===== config.mk =====
export PLATFORM = asap7
export DESIGN_NAME = haar_lift_stage_flat
export DESIGN_NICKNAME = d
export VERILOG_FILES = /design/src/rtl/haar_lift_stage_if.sv /design/src/rtl/haar_lift_stage.sv /design/src/flat_wrapper.sv
export SDC_FILE = /design/constraint.sdc
export NUM_CORES = 1
export LEC_CHECK = 0
export BUFFER_PORTS_ARGS = -buffer_cell BUFx2_ASAP7_75t_R
export CORE_MARGIN = 1.5
export CORE_UTILIZATION = 35
export CORNER = WC
export CTS_BUF_LIST = BUFx2_ASAP7_75t_R BUFx4_ASAP7_75t_R BUFx8_ASAP7_75t_R
export CTS_CLUSTER_SIZE = 12
export DETAILED_ROUTE_END_ITERATION = 10
export GPL_TIMING_DRIVEN = 0
export PLACE_DENSITY_LB_ADDON = 0.25
export RECOVER_POWER = 25
export SYNTH_ARGS = -nofsm -noshare
export SYNTH_HDL_FRONTEND = slang
export SYNTH_SLANG_ARGS = --single-unit
export TNS_END_PERCENT = 20

===== constraint.sdc =====
# times in ps, capacitances in fF
create_clock -name clk -period 1610 [get_ports clk]
set_clock_uncertainty 10 [all_clocks]
set_input_delay 402.5 -clock clk [delete_from_list [all_inputs] [get_ports clk]]
set_output_delay 402.5 -clock clk [all_outputs]
set_load 1 [all_outputs]

===== src/rtl/haar_lift_stage_if.sv =====
// -----------------------------------------------------------------------------
// haar_lift_stage_if
// Streaming bus of the Haar lifting stage.
//   Input side : mode, in_valid, in_ready, in_a, in_b, in_last
//   Output side: out_valid, out_ready, out_x, out_y, out_last, out_count
// Modports:
//   master - the environment: drives input beats and out_ready
//   slave  - the lifting stage: accepts beats and produces results
// -----------------------------------------------------------------------------
interface haar_lift_stage_if #(
  parameter int W     = 16,
  parameter int CNT_W = 12
);
  logic             mode;
  logic             in_valid;
  logic             in_ready;
  logic [W-1:0]     in_a;
  logic [W-1:0]     in_b;
  logic             in_last;
  logic             out_valid;
  logic             out_ready;
  logic [W-1:0]     out_x;
  logic [W-1:0]     out_y;
  logic             out_last;
  logic [CNT_W-1:0] out_count;

  modport master (
    output mode, in_valid, in_a, in_b, in_last, out_ready,
    input  in_ready, out_valid, out_x, out_y, out_last, out_count
  );

  modport slave (
    input  mode, in_valid, in_a, in_b, in_last, out_ready,
    output in_ready, out_valid, out_x, out_y, out_last, out_count
  );
endinterface


===== src/rtl/haar_lift_stage.sv =====
// -----------------------------------------------------------------------------
// haar_lift_stage
// Bidirectional Haar lifting stage, 2-stage valid/ready pipeline.
//   mode=0 (inverse): (h, sign-magnitude d) -> pixel pair (x, y)
//   mode=1 (forward): pixel pair (x, y)     -> (h, sign-magnitude d)
// Ports:
//   clk      - rising-edge clock
//   reset    - asynchronous active-low reset
//   bus      - streaming bus (slave modport), see haar_lift_stage_if
//   ovf      - sticky flag: a wrap or clamp happened on a transferred beat
//   ovf_clr  - synchronous clear of ovf (a simultaneous set wins)
// SAT=0 keeps modulo-2^W behaviour; SAT=1 works in W+1 bits and clamps.
// -----------------------------------------------------------------------------
module haar_lift_stage #(
  parameter int W     = 16,
  parameter bit SAT   = 1'b0,
  parameter int CNT_W = 12
) (
  input  logic             clk,
  input  logic             reset,
  haar_lift_stage_if.slave bus,
  output logic             ovf,
  input  logic             ovf_clr
);

  logic                    s1_adv, s2_adv, out_fire;
  logic                    vld_p1, mode_p1, last_p1;
  logic [W-1:0]            a_p1, b_p1;
  logic                    vld_p2, last_p2, ovf_p2;
  logic [W-1:0]            x_p2, y_p2;
  logic [CNT_W-1:0]        cnt;

  logic [W-1:0]            op_b;
  logic [W:0]              sum;
  logic signed [W:0]       diff;
  logic [W:0]              inv_s, inv_d, fwd_h;
  logic [W-1:0]            fwd_m;
  logic [W-1:0]            x_c, y_c;
  logic                    ovf_c;

  // Halved inverse sum, returned as {ovf, value}. With clamping the W+1-bit
  // sum always fits after the shift; in modulo mode the carry is lost first.
  function automatic logic [W:0] half_sum(input logic [W:0] s);
    if (SAT) half_sum = {1'b0, s[W:1]};
    else     half_sum = {s[W], 1'b0, s[W-1:1]};
  endfunction

  // Halved inverse difference, returned as {ovf, value}. A borrow either
  // clamps to zero or wraps before the logical shift.
  function automatic logic [W:0] half_diff(input logic signed [W:0] d);
    if (SAT) half_diff = d[W] ? {1'b1, {W{1'b0}}} : {1'b0, 1'b0, d[W-1:1]};
    else     half_diff = {d[W], 1'b0, d[W-1:1]};
  endfunction

  // Forward approximation h = x+y as {ovf, value}: wrap or clamp to all-ones.
  function automatic logic [W:0] clamp_h(input logic [W:0] s);
    if (s[W]) clamp_h = SAT ? {1'b1, {W{1'b1}}} : {1'b1, s[W-1:0]};
    else      clamp_h = {1'b0, s[W-1:0]};
  endfunction

  // Detail magnitude reduced to W-1 bits, returned as {ovf, magnitude}.
  function automatic logic [W-1:0] clamp_mag(input logic [W-1:0] mag);
    if (mag[W-1]) clamp_mag = SAT ? {1'b1, {(W-1){1'b1}}} : {1'b1, mag[W-2:0]};
    else          clamp_mag = {1'b0, mag[W-2:0]};
  endfunction

  assign s2_adv       = ~vld_p2 | bus.out_ready;
  assign s1_adv       = ~vld_p1 | s2_adv;
  assign out_fire     = vld_p2 & bus.out_ready;
  assign bus.in_ready = s1_adv;

  // ---- S0 -> S1: capture the raw beat ----
  always_ff @(posedge clk) begin
    if (s1_adv && bus.in_valid) begin
      a_p1    <= bus.in_a;
      b_p1    <= bus.in_b;
      mode_p1 <= bus.mode;
      last_p1 <= bus.in_last;
    end
  end

  // ---- S1 -> S2: lifting arithmetic ----
  // One adder and one subtractor serve both directions: inverse uses the
  // detail magnitude as second operand, forward uses the raw pixel y.
  always_comb begin
    op_b  = mode_p1 ? b_p1 : {1'b0, b_p1[W-2:0]};
    sum   = {1'b0, a_p1} + {1'b0, op_b};
    diff  = $signed({1'b0, a_p1}) - $signed({1'b0, op_b});
    inv_s = half_sum(sum);
    inv_d = half_diff(diff);
    fwd_h = clamp_h(sum);
    // |x-y| always fits in W bits, so the low W bits negate exactly.
    fwd_m = clamp_mag(diff[W] ? ({W{1'b0}} - diff[W-1:0]) : diff[W-1:0]);
    if (mode_p1) begin
      x_c   = fwd_h[W-1:0];
      y_c   = {diff[W], fwd_m[W-2:0]};
      ovf_c = fwd_h[W] | fwd_m[W-1];
    end else if (b_p1[W-1]) begin
      x_c   = inv_d[W-1:0];
      y_c   = inv_s[W-1:0];
      ovf_c = inv_s[W] | inv_d[W];
    end else begin
      x_c   = inv_s[W-1:0];
      y_c   = inv_d[W-1:0];
      ovf_c = inv_s[W] | inv_d[W];
    end
  end

  always_ff @(posedge clk or negedge reset) begin
    if (!reset) begin
      vld_p1  <= 1'b0;
      vld_p2  <= 1'b0;
      x_p2    <= '0;
      y_p2    <= '0;
      last_p2 <= 1'b0;
      ovf_p2  <= 1'b0;
      cnt     <= '0;
      ovf     <= 1'b0;
    end else begin
      if (s1_adv) vld_p1 <= bus.in_valid;
      if (s2_adv) begin
        vld_p2 <= vld_p1;
        if (vld_p1) begin
          x_p2    <= x_c;
          y_p2    <= y_c;
          last_p2 <= last_p1;
          ovf_p2  <= ovf_c;
        end
      end
      // ---- S2 -> output: frame counter and sticky overflow ----
      if (out_fire) cnt <= last_p2 ? '0 : cnt + 1'b1;
      if (out_fire && ovf_p2) ovf <= 1'b1;
      else if (ovf_clr)       ovf <= 1'b0;
    end
  end

  assign bus.out_valid = vld_p2;
  assign bus.out_x     = x_p2;
  assign bus.out_y     = y_p2;
  assign bus.out_last  = last_p2;
  assign bus.out_count = cnt;

endmodule


===== src/flat_wrapper.sv =====
// flat-port wrapper written by rule: the top's interface ports become plain ports
module haar_lift_stage_flat 
#(
  parameter int W     = 16,
  parameter bit SAT   = 1'b0,
  parameter int CNT_W = 12
)
  (clk, reset, ovf, ovf_clr, bus_mode, bus_in_valid, bus_in_a, bus_in_b, bus_in_last, bus_out_ready, bus_in_ready, bus_out_valid, bus_out_x, bus_out_y, bus_out_last, bus_out_count);
  haar_lift_stage_if #(.W(W), .CNT_W(CNT_W)) bus_i ();
  input  logic clk;
  input  logic reset;
  output logic ovf;
  input  logic ovf_clr;
  input wire logic [$bits(bus_i.mode)-1:0] bus_mode;
  input wire logic [$bits(bus_i.in_valid)-1:0] bus_in_valid;
  input wire logic [$bits(bus_i.in_a)-1:0] bus_in_a;
  input wire logic [$bits(bus_i.in_b)-1:0] bus_in_b;
  input wire logic [$bits(bus_i.in_last)-1:0] bus_in_last;
  input wire logic [$bits(bus_i.out_ready)-1:0] bus_out_ready;
  output wire logic [$bits(bus_i.in_ready)-1:0] bus_in_ready;
  output wire logic [$bits(bus_i.out_valid)-1:0] bus_out_valid;
  output wire logic [$bits(bus_i.out_x)-1:0] bus_out_x;
  output wire logic [$bits(bus_i.out_y)-1:0] bus_out_y;
  output wire logic [$bits(bus_i.out_last)-1:0] bus_out_last;
  output wire logic [$bits(bus_i.out_count)-1:0] bus_out_count;
  assign bus_i.mode = bus_mode;
  assign bus_i.in_valid = bus_in_valid;
  assign bus_i.in_a = bus_in_a;
  assign bus_i.in_b = bus_in_b;
  assign bus_i.in_last = bus_in_last;
  assign bus_i.out_ready = bus_out_ready;
  assign bus_in_ready = bus_i.in_ready;
  assign bus_out_valid = bus_i.out_valid;
  assign bus_out_x = bus_i.out_x;
  assign bus_out_y = bus_i.out_y;
  assign bus_out_last = bus_i.out_last;
  assign bus_out_count = bus_i.out_count;
  haar_lift_stage #(.W(W), .SAT(SAT), .CNT_W(CNT_W)) u_core (.clk(clk), .reset(reset), .bus(bus_i), .ovf(ovf), .ovf_clr(ovf_clr));
endmodule

===== asap7_excerpts/config.mk =====
# Some lines of asap7/config.mk
# A value set with ?= is a default, which the design's own settings replace.
export DONT_USE_CELLS          = *x1p*_ASAP7* *xp*_ASAP7*
export DONT_USE_CELLS          += SDF* ICG*
export MIN_ROUTING_LAYER       ?= M2
export MIN_CLK_ROUTING_LAYER   ?= M4
export MAX_ROUTING_LAYER       ?= M7

===== asap7_excerpts/tech.lef =====
# Some lines of asap7/lef/asap7_tech_1x_201209.lef
LAYER M1
  TYPE ROUTING ;
  DIRECTION VERTICAL ;
  PITCH 0.036 ;
  WIDTH 0.018 ;
END M1
LAYER M2
  TYPE ROUTING ;
  DIRECTION HORIZONTAL ;
  WIDTH 0.018 ;
  PITCH 0.045 0.036 ;
END M2
LAYER M3
  TYPE ROUTING ;
  DIRECTION VERTICAL ;
  PITCH 0.036 ;
  WIDTH 0.018 ;
END M3
LAYER M4
  TYPE ROUTING ;
  DIRECTION HORIZONTAL ;
  PITCH 0.048 ;
  WIDTH 0.024 ;
END M4
LAYER M5
  TYPE ROUTING ;
  DIRECTION VERTICAL ;
  PITCH 0.048 ;
  WIDTH 0.024 ;
END M5
LAYER M6
  TYPE ROUTING ;
  DIRECTION HORIZONTAL ;
  PITCH 0.064 ;
  WIDTH 0.032 ;
END M6
LAYER M7
  TYPE ROUTING ;
  DIRECTION VERTICAL ;
  PITCH 0.064 ;
  WIDTH 0.032 ;
  TYPE ROUTING ;
  DIRECTION VERTICAL ;
END M7
# Some lines of asap7/lef/asap7sc7p5t_28_R_1x_220121a.lef
SITE asap7sc7p5t
  CLASS CORE ;
  SIZE 0.054 BY 0.270 ;
END asap7sc7p5t

===== asap7_excerpts/setRC.tcl =====
# Some lines of asap7/setRC.tcl
# kohm/um and fF/um, for estimates until the routed wires are extracted.
set_layer_rc -layer M2 -resistance 4.62311E-02 -capacitance 1.84542E-01
set_layer_rc -layer M3 -resistance 3.63251E-02 -capacitance 1.53955E-01
set_layer_rc -layer M4 -resistance 2.03083E-02 -capacitance 1.89434E-01
set_layer_rc -layer M5 -resistance 1.93005E-02 -capacitance 1.71593E-01
set_layer_rc -layer M6 -resistance 1.18619E-02 -capacitance 1.76146E-01
set_layer_rc -layer M7 -resistance 1.25311E-02 -capacitance 1.47030E-01
set_wire_rc -signal -resistance 3.23151E-02 -capacitance 1.73323E-01
set_wire_rc -clock -resistance 5.13971E-02 -capacitance 1.44549E-01

===== asap7_excerpts/cells.lib =====
/* An excerpt, not the whole library; the values are those that the flow read. It holds, for a
   selection of cell families, the type with the most instances after synthesis of the first run. It
   also covers part of the worst setup path after synthesis of the first run. Some of that path's
   arcs have their delay table, with only the index points near the path's slews and loads. Further
   tables are examples, with their first few index points only. All files have the units and
   conditions of the first. Other cells, attributes and tables are omitted. */
/* asap7/lib/NLDM/asap7sc7p5t_AO_RVT_SS_nldm_211120.lib.gz */
library (asap7sc7p5t_AO_RVT_SS_nldm_211120) {
  delay_model : table_lookup;
  capacitive_load_unit (1,ff);
  leakage_power_unit : "1pW";
  time_unit : "1ps";
  voltage_unit : "1V";
  input_threshold_pct_fall : 50;
  input_threshold_pct_rise : 50;
  nom_temperature : 100;
  nom_voltage : 0.63;
  output_threshold_pct_fall : 50;
  output_threshold_pct_rise : 50;
  slew_lower_threshold_pct_fall : 10;
  slew_lower_threshold_pct_rise : 10;
  slew_upper_threshold_pct_fall : 90;
  slew_upper_threshold_pct_rise : 90;
  operating_conditions (PVT_0P63V_100C) {
    process : 1;
    temperature : 100;
    voltage : 0.63;
  }
  cell (AO21x1_ASAP7_75t_R) {
    area : 0.08748;
    leakage_power () {
      value : 1595.57;
    }
    pin (Y) {
      direction : output;
      function : "(A1 * A2) + (B)";
      max_capacitance : 46.08;
    }
    pin (A1) {
      direction : input;
      capacitance : 0.514506;
    }
    pin (A2) {
      direction : input;
      capacitance : 0.528252;
    }
    pin (B) {
      direction : input;
      capacitance : 0.529141;
    }
  }
}
/* asap7/lib/NLDM/asap7sc7p5t_INVBUF_RVT_SS_nldm_220122.lib.gz */
library (asap7sc7p5t_INVBUF_RVT_SS_nldm_211120) {
  lu_table_template (delay_template_7x7_x1) {
    variable_1 : input_net_transition;
    variable_2 : total_output_net_capacitance;
  }
  cell (BUFx2_ASAP7_75t_R) {
    area : 0.0729;
    pin (Y) {
      direction : output;
      function : "A";
      max_capacitance : 92.16;
      timing () {
        related_pin : "A";
        timing_sense : positive_unate;
        timing_type : combinational;
        cell_fall (delay_template_7x7_x1) {
          index_1 ("10, 20");
          index_2 ("1.44, 2.88, 5.76");
          values ( \
            "29.3422, 33.9744, 41.8852", \
            "32.9584, 37.607, 45.5072" \
          );
        }
      }
    }
    pin (A) {
      direction : input;
      capacitance : 0.5065;
    }
  }
  cell (INVx1_ASAP7_75t_R) {
    area : 0.04374;
    leakage_power () {
      value : 707.158;
    }
    pin (Y) {
      direction : output;
      function : "!A";
      max_capacitance : 46.08;
    }
    pin (A) {
      direction : input;
      capacitance : 0.578766;
    }
  }
}
/* asap7/lib/NLDM/asap7sc7p5t_SEQ_RVT_SS_nldm_220123.lib */
library (asap7sc7p5t_SEQ_RVT_SS_nldm_220123) {
  power_lut_template (passive_power_template_7x1) {
    variable_1 : input_transition_time;
  }
  cell (DFFASRHQNx1_ASAP7_75t_R) {
    area : 0.37908;
    leakage_power () {
      value : 4004.39;
    }
    pin (QN) {
      direction : output;
      function : "IQN";
      max_capacitance : 46.08;
    }
    pin (CLK) {
      direction : input;
      capacitance : 0.433982;
      internal_power () {
        when : "(!D * !RESETN * !SETN * !QN)";
        rise_power (passive_power_template_7x1) {
          index_1 ("5, 10, 20");
          values ( \
            "0.212268, 0.210696, 0.208206" \
          );
        }
      }
    }
    pin (D) {
      direction : input;
      capacitance : 0.527811;
    }
    pin (RESETN) {
      direction : input;
      capacitance : 0.704025;
    }
    pin (SETN) {
      direction : input;
      capacitance : 1.02641;
    }
    ff (IQN,IQNN) {
      clear : "!SETN";
      clocked_on : "CLK";
      next_state : "!D";
      preset : "!RESETN";
    }
  }
}
/* asap7/lib/NLDM/asap7sc7p5t_SIMPLE_RVT_SS_nldm_211120.lib.gz */
library (asap7sc7p5t_SIMPLE_RVT_SS_nldm_211120) {
  lu_table_template (delay_template_7x7_x1) {
    variable_1 : input_net_transition;
    variable_2 : total_output_net_capacitance;
  }
  cell (NAND2x1_ASAP7_75t_R) {
    area : 0.08748;
    leakage_power () {
      value : 1019.9;
    }
    pin (Y) {
      direction : output;
      function : "(!A) + (!B)";
      max_capacitance : 46.08;
    }
    pin (A) {
      direction : input;
      capacitance : 0.924899;
    }
    pin (B) {
      direction : input;
      capacitance : 0.924444;
    }
  }
  cell (NOR2x1_ASAP7_75t_R) {
    area : 0.08748;
    leakage_power () {
      value : 1352.53;
    }
    pin (Y) {
      direction : output;
      function : "(!A * !B)";
      max_capacitance : 46.08;
    }
    pin (A) {
      direction : input;
      capacitance : 0.940205;
    }
    pin (B) {
      direction : input;
      capacitance : 0.955654;
    }
  }
  cell (OR3x1_ASAP7_75t_R) {
    area : 0.08748;
    pin (Y) {
      direction : output;
      function : "(A) + (B) + (C)";
      max_capacitance : 46.08;
      timing () {
        related_pin : "C";
        timing_sense : positive_unate;
        timing_type : combinational;
        cell_fall (delay_template_7x7_x1) {
          index_1 ("5, 10, 20");
          index_2 ("0.72, 1.44, 2.88");
          values ( \
            "43.1336, 48.6578, 57.6897", \
            "44.2832, 49.8127, 58.8612", \
            "46.2898, 51.8108, 60.8392" \
          );
        }
      }
    }
    pin (A) {
      direction : input;
      capacitance : 0.549179;
    }
    pin (B) {
      direction : input;
      capacitance : 0.510903;
    }
    pin (C) {
      direction : input;
      capacitance : 0.511424;
    }
  }
}

Yosys cells after proc, flatten, opt, wreduce, memory -nomap -nowiden
Cells that the tools add are included.
Operators by class
  bitwise gates (word level): 7
  reductions and logical operators: 4
  add/subtract/negate cells: 4
  muxes and demuxes: 12
Operators by type and width (number)
  $mux 16: 5
  $mux 15: 2
  $add 16x16->17: 1
  $mux 17: 1
  $sub 16x16->17: 1
  $sub 1x16->16 const A: 1
  $add 12x1->12 const B: 1
  $mux 12: 1
  $or 1x1->1: 4
  $mux 1: 3
  $logic_and 1x1->1: 2
  $not 1->1: 2
  $reduce_and 2->1: 1
  $reduce_bool 2->1: 1
  $and 1x1->1: 1
Storage, ports and cells
  bits in registers: 83
  word-level logic and storage cells: 39
  output and inout port bits: 48
  bits of input ports: 39

Logic depth before layout (Yosys ltp)
Gate-level depths: netlist of the first run.
  depth in word-level cells: 7
  depth in mapped cells: 13
  gate-level depth less buffers: 13

Worst setup path before layout of the first run
No wires, ideal clock.
  kind: input -> output
  from: in bus_out_ready
  to: out bus_in_ready
  arrival time: 478.2 ps
  stages on the path: 2
  path buffers: 1
  path slack: 719.3 ps
  required time: 1197.5 ps
  path through: OR3x1 BUFx2
Between the ends
  longest elaborated chain between the ends: 2
RTL lines
  start: declaration: line flat_wrapper.sv:19  | input wire logic [$bits(bus_i.out_ready)-1:0] bus_out_ready;
  $or 1x1->1: line haar_lift_stage.sv:67  | assign s2_adv = ~vld_p2 | bus.out_ready;
  $or 1x1->1: line haar_lift_stage.sv:68  | assign s1_adv = ~vld_p1 | s2_adv;
  end: declaration: line flat_wrapper.sv:20  | output wire logic [$bits(bus_i.in_ready)-1:0] bus_in_ready;
Every way passes these cells.

Final worst setup path of the first run
Same ends and word-level chain as after synthesis.

Use of the excerpt's cells after synthesis of the first run
Cells by type
  INVx1: number 77, area 3.368 µm²
  AO21x1: number 64, area 5.599 µm²
  NOR2x1: number 59, area 5.161 µm²
  DFFASRHQNx1: number 49, area 18.575 µm²
  NAND2x1: number 40, area 3.499 µm²
  BUFx2: number 32, area 2.333 µm²
  OR3x1: number 22, area 1.925 µm²
  types not in the excerpt (38): number 308, area 45.417 µm²
  all cells: number 651, area 85.876 µm²

Cell delays on the worst setup path before layout of the first run
No wires, ideal clock.
Launch
  kind: input -> output
  input arrival: 402.5 ps
Arc by arc
  OR3x1: arc C -> Y, transitions fall -> fall, input transition 0.0 ps, fanout 1, output load 0.51 fF, arc delay 40.3 ps
  BUFx2: arc A -> Y, transitions fall -> fall, input transition 17.9 ps, fanout 3, output load 2.41 fF, arc delay 35.4 ps
End of the path
  arrival time: 478.2 ps
  required time: 1197.5 ps
  path slack: 719.3 ps

==> results of run 1 <==
==> cell families after synthesis <==
family,Yosys count,synth area share
flip-flops,83,0.332
AO/OA/AOI/OAI,170,0.235
buffers and inverters,114,0.0728
other,1,0.000509
XOR/XNOR,60,0.113
AND/OR/NAND/NOR,200,0.210
adder cells (fa/ha/maj),23,0.0368
==> cell usage after synthesis, types with 2 or more instances <==
cell | number | area, um2
XNOR2x1 | 4 | 0.700
AO222x2 | 14 | 2.45
INVx1 | 77 | 3.37
OAI22x1 | 2 | 0.292
OR3x1 | 22 | 1.92
OA31x2 | 2 | 0.437
AO211x2 | 2 | 0.467
AO31x2 | 2 | 0.467
NOR2x1 | 59 | 5.16
OA211x2 | 21 | 2.45
OR2x2 | 21 | 1.84
AO221x1 | 15 | 2.19
OAI21x1 | 6 | 0.700
BUFx2 | 32 | 2.33
FAx1 | 2 | 0.408
AND2x2 | 25 | 2.19
BUFx6f | 2 | 0.292
OR4x1 | 2 | 0.204
XOR2x2 | 20 | 3.21
DFFHQNx1 | 34 | 9.91
MAJx2 | 21 | 2.76
AO21x1 | 64 | 5.60
OA22x2 | 3 | 0.437
AND4x1 | 5 | 0.510
OR5x1 | 2 | 0.233
OA21x2 | 17 | 1.74
AO22x1 | 10 | 1.31
AND3x1 | 18 | 1.57
AO32x1 | 5 | 0.583
XNOR2x2 | 36 | 5.77
AND5x1 | 3 | 0.350
AOI211x1 | 3 | 0.525
NAND2x1 | 40 | 3.50
DFFASRHQNx1 | 49 | 18.6
==> through the flow <==
| step | instance area [um2] | total power, uW | hold slack, ps |
|---|---|---|---|
| after global routing | 99.5 | 247 | 74.8 |
| after global placement | 97.6 | 209 | 72.3 |
| after floorplan | 88.0 | 182 | 68.8 |
| after detailed placement | 97.9 | 209 | 73.2 |
| after CTS | 99.8 | 238 | 72.4 |
| final | 99.5 | 236 | 72.5 |
==> registers in the layout (all words and copies together), names as in the netlist, 12 cells and up <==
name,cells
u_core.bus.out_x,16
u_core.b_p1,16
u_core.bus.out_count,12
u_core.bus.out_y,16
u_core.a_p1,16
==> cell type report <==
class / instances / area (um2) / area share
Timing Repair Buffer: 87 / 6.34 / 0.0637
Tap cell: 114 / 3.32 / 0.0334
Clock inverter: 7 / 0.948 / 0.00952
Inverter: 78 / 3.43 / 0.0344
Multi-Input combinational cell: 453 / 51.1 / 0.513
Tie cell: 49 / 2.14 / 0.0215
Sequential cell: 83 / 28.5 / 0.286
Clock buffer: 9 / 0.919 / 0.00923
Buffer: 36 / 2.83 / 0.0284
==> worst max-delay path by stage <==
stage | startpoint | endpoint | slack (ps) | depth (start not counted)
floorplan | bus_out_ready | bus_in_ready | 719 | 2
global placement | bus_out_ready | bus_in_ready | 642 | 4
detailed placement | bus_out_ready | bus_in_ready | 644 | 4
CTS | bus_out_ready | bus_in_ready | 643 | 4
global route | bus_out_ready | bus_in_ready | 639 | 4
finish | bus_out_ready | bus_in_ready | 643 | 4
==> routing by layer <==
metal / vias to the layer above / track usage / wire [um]
M7: - / 0 / 0
M1: 2469 / - / -
M5: 0 / 0.0198 / 71
M3: 225 / 0.118 / 837
M6: 0 / 0 / 0
M2: 3390 / 0.156 / 811
M4: 55 / 0.0198 / 124
==> power by group through the flow <==
stage	logic [uW]	clock network [uW]	registers, uW
2_1_floorplan	112	0	70.6
3_3_place_gp	137	0	71.5
3_5_place_dp	138	0	71.6
4_1_cts	138	30.2	70.0
5_1_grt	145	31.6	70.8
6_report	137	29.5	69.9
==> flow_summary.json, run 1 <==
{
  "hpwl_um": 1490,
  "pin_count": 87,
  "finalHoldViolations": 0,
  "power_frac_clock": 0.125,
  "critPathCaptureType": "output port",
  "ys_ff_latch": 83,
  "diodes": 0,
  "start_util": 0.358,
  "critical_path_required_ps": 1198,
  "core-area_um2": 240,
  "clock_latency_ps": 97,
  "synthCells": 651,
  "die_y_um": 18.7,
  "overflow": 0,
  "tightest_slew_ps": 198,
  "period_needed_ps": 967,
  "rsz0062_at_grt": "false",
  "numClockSinks": 83,
  "synth_flop_cell": "DFFASRHQNx1",
  "cts_buffers": 9,
  "nets": 838,
  "internal_power_uw": 145,
  "ys_types": 45,
  "synth-seq-area-share": 0.332,
  "cpPeakStageDelay_ps": 48,
  "viasPerCell": 6.70,
  "critPathBufInv": 3,
  "tns_ps": 0,
  "ir_drop_v": 0.000697,
  "cap_viol_max_count": 0,
  "cts.clk_slew.worst_paths_ps": 43,
  "gp_congestion": 0.563,
  "syn-mean-instance-area_um2": 0.132,
  "fin_util": 0.414,
  "cp_slowest_cell": "OR3x1",
  "r2r-end": "u_core.ovf_p2",
  "layout_commonest_cell": "BUFx2",
  "drc": 0,
  "cts_setup_buffers": 0,
  "power_leakage_uw": 0.966,
  "seqPwrFrac": 0.296,
  "p_switching_uw": 90.3,
  "final_cell_mix": "BUFx2 (119), INVx1 (77), AO21x1 (64)",
  "cts_tree": "built",
  "dieArea_um2": 348,
  "hp-start": "u_core.bus.out_y[0]",
  "drtPass1Iterations": 4,
  "ff2ff_path_depth": 12,
  "outcome": "finished clean",
  "r2r_slack_ps": 768,
  "crit_fanout": 6,
  "totalWireLength_um": 1840,
  "grt.total_usage": 0.0638,
  "num_vias": 6139,
  "fmax_mhz": 1030,
  "die_w_um": 18.7,
  "hold_depth": 1,
  "ant_nets": 0,
  "pwr-share-comb": 0.579,
  "area_growth_pct": 15.9,
  "io_buffers": 86,
  "fin_ws_ps": 643,
  "postCtsHoldBufs": 0,
  "drv_slew": 0,
  "worstHoldEndpoint": "u_core.bus.out_y[0]",
  "cp.arrival_ps": 554,
  "clockBufferDepth": 2,
  "critPathTopFamily": "buffers and inverters",
  "cts_root_buf": "BUFx4",
  "fin_crit_sh": 0.600,
  "instances_no_fill": 916,
  "first_global_vias": 5577,
  "num_rows": 57,
  "cpMostUsedCell": "BUFx2",
  "h-tree-depth": 3,
  "ctsResizeCount": 0,
  "grt_max_degree": 30,
  "place_worst_setup_slack_ps": 644,
  "worstSetupStartpointType": "input pin",
  "power_density_mw_per_mm2": 2370,
  "dp_cells": 900,
  "fillers": 1324,
  "wl_per_cell_um": 2.01,
  "synth_area_um2": 85.9,
  "ys.warnings.count": 1,
  "drtIter0Drc": 190,
  "worstSetupPathType": "in -> out",
  "rr_startpoint": "u_core.b_p1[1]",
  "setup_viol_count_final": 0,
  "crit_chain": "BUFx2, OR3x1, BUFx2, BUFx2",
  "synthArstFlopShare": 0.590,
  "drive_above_1_share": 0.409,
  "slew_headroom": 0.381,
  "hold_path.class": "reg -> reg",
  "grt_pass1_wl_um": 2880,
  "sw_frac_of_total": 0.383
}
Note: power is estimated with default switching activity, not from simulation.
==> inputs of run 2 (changes only) <==
- ABC_AREA: unset -> 1
- clock period: 1610 -> 880 ps (I/O delays scaled with it)
==> run 2 against run 1 <==
- flip-flop and latch count is the same
- global-route usage grew 0.38 points
- clock-buffer cell count is the same
- combinational power grew 100%
- largest cell class unchanged
- synthesized cell count grew 18%
- clock power grew 92%
- first-iteration DRC count shrank 46%
- final cell count grew 14%
- die area grew 7.5%
==> flow_summary.json, run 2 <==
{
  "outcome": "finished clean",
  "drive_above_1_share": 0.317,
  "drtIter0Drc": 103,
  "fmax_mhz": 1440,
  "nets": 957,
  "pin_count": 87,
  "rr_startpoint": "u_core.b_p1[0]",
  "start_util": 0.354,
  "crit_chain": "BUFx2, NOR2x1, NAND2x1, BUFx2, BUFx2",
  "pwr-share-comb": 0.595,
  "crit_fanout": 10,
  "area_growth_pct": 15.5,
  "ctsResizeCount": 0,
  "critPathTopFamily": "buffers and inverters",
  "diodes": 0,
  "wl_per_cell_um": 1.98,
  "postCtsHoldBufs": 0,
  "tightest_slew_ps": 202,
  "die_y_um": 19.4,
  "gp_congestion": 0.561,
  "power_frac_clock": 0.123,
  "cts_setup_buffers": 0,
  "dieArea_um2": 375,
  "tns_ps": 0,
  "cpPeakStageDelay_ps": 72,
  "worstSetupStartpointType": "input pin",
  "fin_ws_ps": 188,
  "worstSetupPathType": "in -> out",
  "synth_top_area_frac": 0.198,
  "ys_types": 41,
  "fin_crit_sh": 0.787,
  "finalHoldViolations": 0,
  "ant_nets": 0,
  "drc": 0,
  "drv_slew": 0,
  "period_needed_ps": 692,
  "fillers": 1467,
  "p_switching_uw": 202,
  "r2r_slack_ps": 214,
  "ir_drop_v": 0.00188,
  "cp_slowest_cell": "BUFx2",
  "cts.clk_slew.worst_paths_ps": 44,
  "synth_flop_cell": "DFFASRHQNx1",
  "placed_area_um2": 106,
  "drtPass1Iterations": 3,
  "grt_max_degree": 31,
  "num_vias": 6580,
  "viasPerCell": 6.32,
  "r2r-end": "u_core.ovf_p2",
  "numClockSinks": 83,
  "layout_commonest_cell": "INVx1",
  "synth_area_leader_cell": "DFFASRHQNx1",
  "hpwl_um": 1730,
  "cpMostUsedCell": "BUFx2",
  "synth_area_um2": 93.6,
  "ys_top_cells_by_count": "INVx1 (119), NAND2x1 (78), AO21x1 (76)",
  "totalWireLength_um": 2060,
  "syn-mean-instance-area_um2": 0.122,
  "synthCells": 770,
  "ys.warnings.count": 1,
  "sw_frac_of_total": 0.439,
  "hold_path.class": "reg -> reg",
  "synthArstFlopShare": 0.590,
  "clock_latency_ps": 99,
  "cts_root_buf": "BUFx4",
  "hp-start": "u_core.bus.out_x[15]",
  "grt_pass1_wl_um": 3200,
  "critPathCaptureType": "output port",
  "power_leakage_uw": 1.03,
  "rsz0062_at_grt": "false",
  "synth.most_common_cell": "INVx1",
  "final_cell_mix": "INVx1 (119), BUFx2 (112), NAND2x1 (78)",
  "design_area_um2": 108,
  "cap_viol_max_count": 0,
  "io_buffers": 86,
  "seqPwrFrac": 0.282,
  "worstHoldEndpoint": "u_core.bus.out_x[15]",
  "die_w_um": 19.4,
  "critical_path_required_ps": 650,
  "ys_ff_latch": 83,
  "first_global_vias": 6090,
  "core-area_um2": 264,
  "synthTopCellsByArea": "DFFASRHQNx1 (20%), DFFHQNx1 (11%), XOR2x2 (7.9%)",
  "place_worst_setup_slack_ps": 189,
  "hold_depth": 1,
  "cts_tree": "built",
  "clockBufferDepth": 2,
  "fin_util": 0.409,
  "synth-seq-area-share": 0.304,
  "cp.arrival_ps": 462,
  "ff2ff_path_depth": 14,
  "num_rows": 60,
  "cts_buffers": 9,
  "critPathBufInv": 3,
  "power_density_mw_per_mm2": 4260,
  "slew_headroom": 0.370,
  "setup_viol_count_final": 0,
  "overflow": 0,
  "grt.total_usage": 0.0676,
  "internal_power_uw": 257,
  "h-tree-depth": 3
}
[run 2: changes by cell type after synthesis, sizes merged, moves of 14 or more]
cell and delta:
AND3 +22, OR2 -19, MAJ -14, INV +54, AO222 -14, OA211 -21, NAND2 +42, OA21 +29
OR3 -18, XOR2 +29, XNOR2 -33, OAI21 +41, AOI21 +22
[run 2: cell families after synthesis]
logic type                 Yosys count  synth area share
and+or+nand+nor                    240             0.246
AOI/OAI and AO/OA                  220             0.250
buffers and inverters              161            0.0888
other                                1          0.000467
adders and majority gates            9            0.0142
DFF                                 83             0.304
xor gates and xnor gates            56            0.0964
[run 2: worst max path at each step]
stage / start / endpoint / cells after the start
6_report: bus_out_ready / bus_in_ready / 5
3_5_place_dp: bus_out_ready / bus_in_ready / 5
2_1_floorplan: u_core.a_p1[0] / u_core.bus.out_y[12] / 13
3_3_place_gp: bus_out_ready / bus_in_ready / 5
4_1_cts: bus_out_ready / bus_in_ready / 5
5_1_grt: bus_out_ready / bus_in_ready / 5
[run 2: worst register-to-register path: cells and delay by family, from the launching register on]
family | cells | stage delay (ps)
xor gates and xnor gates | 1 | 69
and+or+nand+nor | 6 | 184
adders and majority gates | 2 | 114
buffers and inverters | 1 | 26
DFF | 1 | 114
AOI/OAI and AO/OA | 4 | 118
[run 2: routing by layer]
| layer | GRT usage | vias up | routed length (um) |
|---|---|---|---|
| M7 | 0 | - | 0 |
| M6 | 0 | 0 | 0 |
| M5 | 0.0151 | 0 | 46 |
| M4 | 0.0202 | 34 | 150 |
| M3 | 0.124 | 245 | 920 |
| M2 | 0.172 | 3588 | 938 |
| M1 | - | 2713 | - |
[run 2: metrics by stage]
| step | hold slack (ps) | std cells | power (uW) |
|---|---|---|---|
| after floorplan | 70.1 | 818 | 357 |
| after global placement | 73.9 | 1024 | 408 |
| after detailed placement | 75.5 | 1025 | 410 |
| after CTS | 74.7 | 1041 | 465 |
| after global routing | 77.9 | 1041 | 483 |
| final | 73.4 | 1041 | 460 |
[run 2: final cells by class]
cell class / count / area, um2 / area share
Tap cell: 120 / 3.50 / 0.0324
Sequential cell: 83 / 28.5 / 0.264
Clock inverter: 7 / 1.62 / 0.0150
Timing Repair Buffer: 87 / 6.34 / 0.0587
Multi-Input combinational cell: 525 / 56.8 / 0.525
Buffer: 29 / 2.29 / 0.0212
Tie cell: 49 / 2.14 / 0.0198
Clock buffer: 9 / 0.919 / 0.00850
Inverter: 132 / 6.02 / 0.0557
[run 2: power groups by stage]
stage	Sequential, uW	Clock (uW)	Combinational [uW]
2_1_floorplan	130	0	227
3_3_place_gp	133	0	275
3_5_place_dp	133	0	277
4_1_cts	130	57.9	277
5_1_grt	132	60.6	291
6_report	130	56.5	274
==> inputs of run 3 (changes only) <==
- ABC_AREA: 1 -> 0
- clock period: 880 -> 685 ps (I/O delays scaled with it)
==> run 3 against run 2 <==
- the flow now finishes with violations (setup timing)
- highest routed layer unchanged
- worst hold slack worse by 9.3 ps
- largest power group unchanged
- first-iteration DRC count is 31% higher
- global-route usage is 0.26 points lower
- combinational power is 22% higher
- clock power is 18% higher
==> flow_summary.json, run 3 (same netlist as run 1, synthesis figures left out) <==
{
  "outcome": "finished, violations left",
  "violations": "setup timing",
  "clock_latency_ps": 97,
  "core-area_um2": 240,
  "slew_headroom": 0.390,
  "rsz0062_at_grt": "true",
  "tightest_slew_ps": 195,
  "multiInputGateArea_um2": 51.7,
  "h-tree-depth": 3,
  "cp.arrival_ps": 777,
  "pin_count": 87,
  "fmax_mhz": 1400,
  "finalHoldViolations": 0,
  "diodes": 0,
  "final_cell_mix": "BUFx2 (128), INVx1 (76), AO21x1 (64)",
  "power_leakage_uw": 0.992,
  "num_vias": 6231,
  "worstSetupStartpointType": "flop",
  "critPathCaptureType": "flop",
  "hpwl_um": 1490,
  "overflow": 0,
  "drv_slew": 0,
  "grt_pass1_wl_um": 2900,
  "worstSetupPathType": "reg -> reg",
  "cts.clk_slew.worst_paths_ps": 44,
  "viasPerCell": 6.69,
  "drtPass1Iterations": 5,
  "totalWireLength_um": 1850,
  "drive_above_1_share": 0.426,
  "nets": 853,
  "die_y_um": 18.7,
  "start_util": 0.358,
  "io_buffers": 86,
  "sw_frac_of_total": 0.384,
  "fillers": 1304,
  "ir_drop_v": 0.00185,
  "drtIter0Drc": 135,
  "power_frac_clock": 0.119,
  "power_density_mw_per_mm2": 5560,
  "cap_viol_max_count": 0,
  "crit_fanout": 4,
  "regArea_um2": 28.5,
  "period_needed_ps": 715,
  "ant_nets": 0,
  "cts_tree": "built",
  "postCtsHoldBufs": 0,
  "grt.total_usage": 0.0650,
  "drc": 0,
  "dieArea_um2": 348,
  "p_switching_uw": 216,
  "area_growth_pct": 17.8,
  "num_rows": 57,
  "internal_power_uw": 346,
  "cts_buffers": 9,
  "pwr-share-comb": 0.591,
  "die_w_um": 18.7,
  "critical_path_required_ps": 747,
  "clockBufferDepth": 2,
  "setup_viol_count_final": 7,
  "numClockSinks": 83,
  "r2r_slack_ps": -30,
  "instances_no_fill": 931,
  "layout_commonest_cell": "BUFx2",
  "wl_per_cell_um": 1.99,
  "fin_util": 0.421,
  "gp_congestion": 0.551,
  "cts_root_buf": "BUFx4",
  "dp_cells": 901,
  "grt_max_degree": 29,
  "fin_ws_ps": -30.3,
  "holdWs_ps": 64.2,
  "first_global_vias": 5516,
  "seqPwrFrac": 0.290,
  "hold_path.class": "in -> reg",
  "fin_crit_sh": 1.04
}
run 3: cell count changes in the layout (fill, tap and decap cells not counted), sizes merged, moves of 29 or more:
cell | before | now
OA21 | 46 | 17
XOR2 | 49 | 20
INV | 135 | 85
XNOR2 | 7 | 40
NAND2 | 82 | 40
OAI21 | 47 | 6
run 3: what timing repair did:
item                                    CTS  global route
resized for setup                         3             4
endpoints found under the setup margin   16            13
pin swaps                                12             4
setup buffers                            14             0
run 3: area by class of cell:
| type | instances | area share |
|---|---|---|
| plain buffers | 36 | 0.0280 |
| clock buffers | 9 | 0.00908 |
| clock inverters | 7 | 0.00620 |
| inverters | 78 | 0.0340 |
| multi-input cells | 453 | 0.511 |
| flip-flops and latches | 83 | 0.282 |
| well taps | 114 | 0.0329 |
| tie cells | 49 | 0.0212 |
| repair buffers | 102 | 0.0755 |
run 3: path summary, 6_finish.rpt:
check / startpoint / end / depth (start not counted)
max: u_core.b_p1[0] / u_core.ovf_p2 / 14
min: ovf_clr / u_core.ovf / 2
max reg2reg: u_core.b_p1[0] / u_core.ovf_p2 / 14
min reg2reg: u_core.bus.out_y[0] / u_core.bus.out_y[0] / 1
max in group asynchronous: reset / u_core.vld_p1 / 3
min in group asynchronous: reset / u_core.bus.out_y[1] / 2
run 3: worst max-delay path, stage by stage, from the launching register on:
cell and delay, ps:
DFFHQNx1 89, INVx1 20, AND2x2 35, FAx1 50, OR2x2 47, AO221x1 45, AND4x2 67, NOR3x2 30
BUFx6f 34, OA211x2 47, OA21x2 38, XNOR2x2 54, AO31x2 39, AND3x1 41, OA31x2 41
run 3: through the flow:
step	TNS (ps)	area [um2]	power (uW)	worst slack, ps
CTS	-118	101	566	-33.3
detailed placement	-967	98.4	493	-121
global placement	-909	97.8	490	-119
finish	-104	101	563	-30.3
global route	-279	101	588	-49.0
floorplan	-310	88.2	428	-65.3
run 3: power groups by stage:
stage / combinational (uW) / clock, uW / sequential, uW
after floorplan: 262 / 0 / 166
after global placement: 322 / 0 / 168
after detailed placement: 324 / 0 / 168
after CTS: 334 / 68.5 / 163
after global routing: 351 / 72.0 / 165
final: 333 / 66.7 / 163
run 3: routing by layer:
layer  track usage  vias up  part of all wire  routed length [um]
M1               -     2496                 -                   -
M2           0.163     3421              0.45                 838
M3           0.118      259              0.44                 822
M4          0.0183       55             0.064                 118
M5          0.0199        0             0.038                  71
M6               0        0                 0                   0
M7               0        -                 0                   0
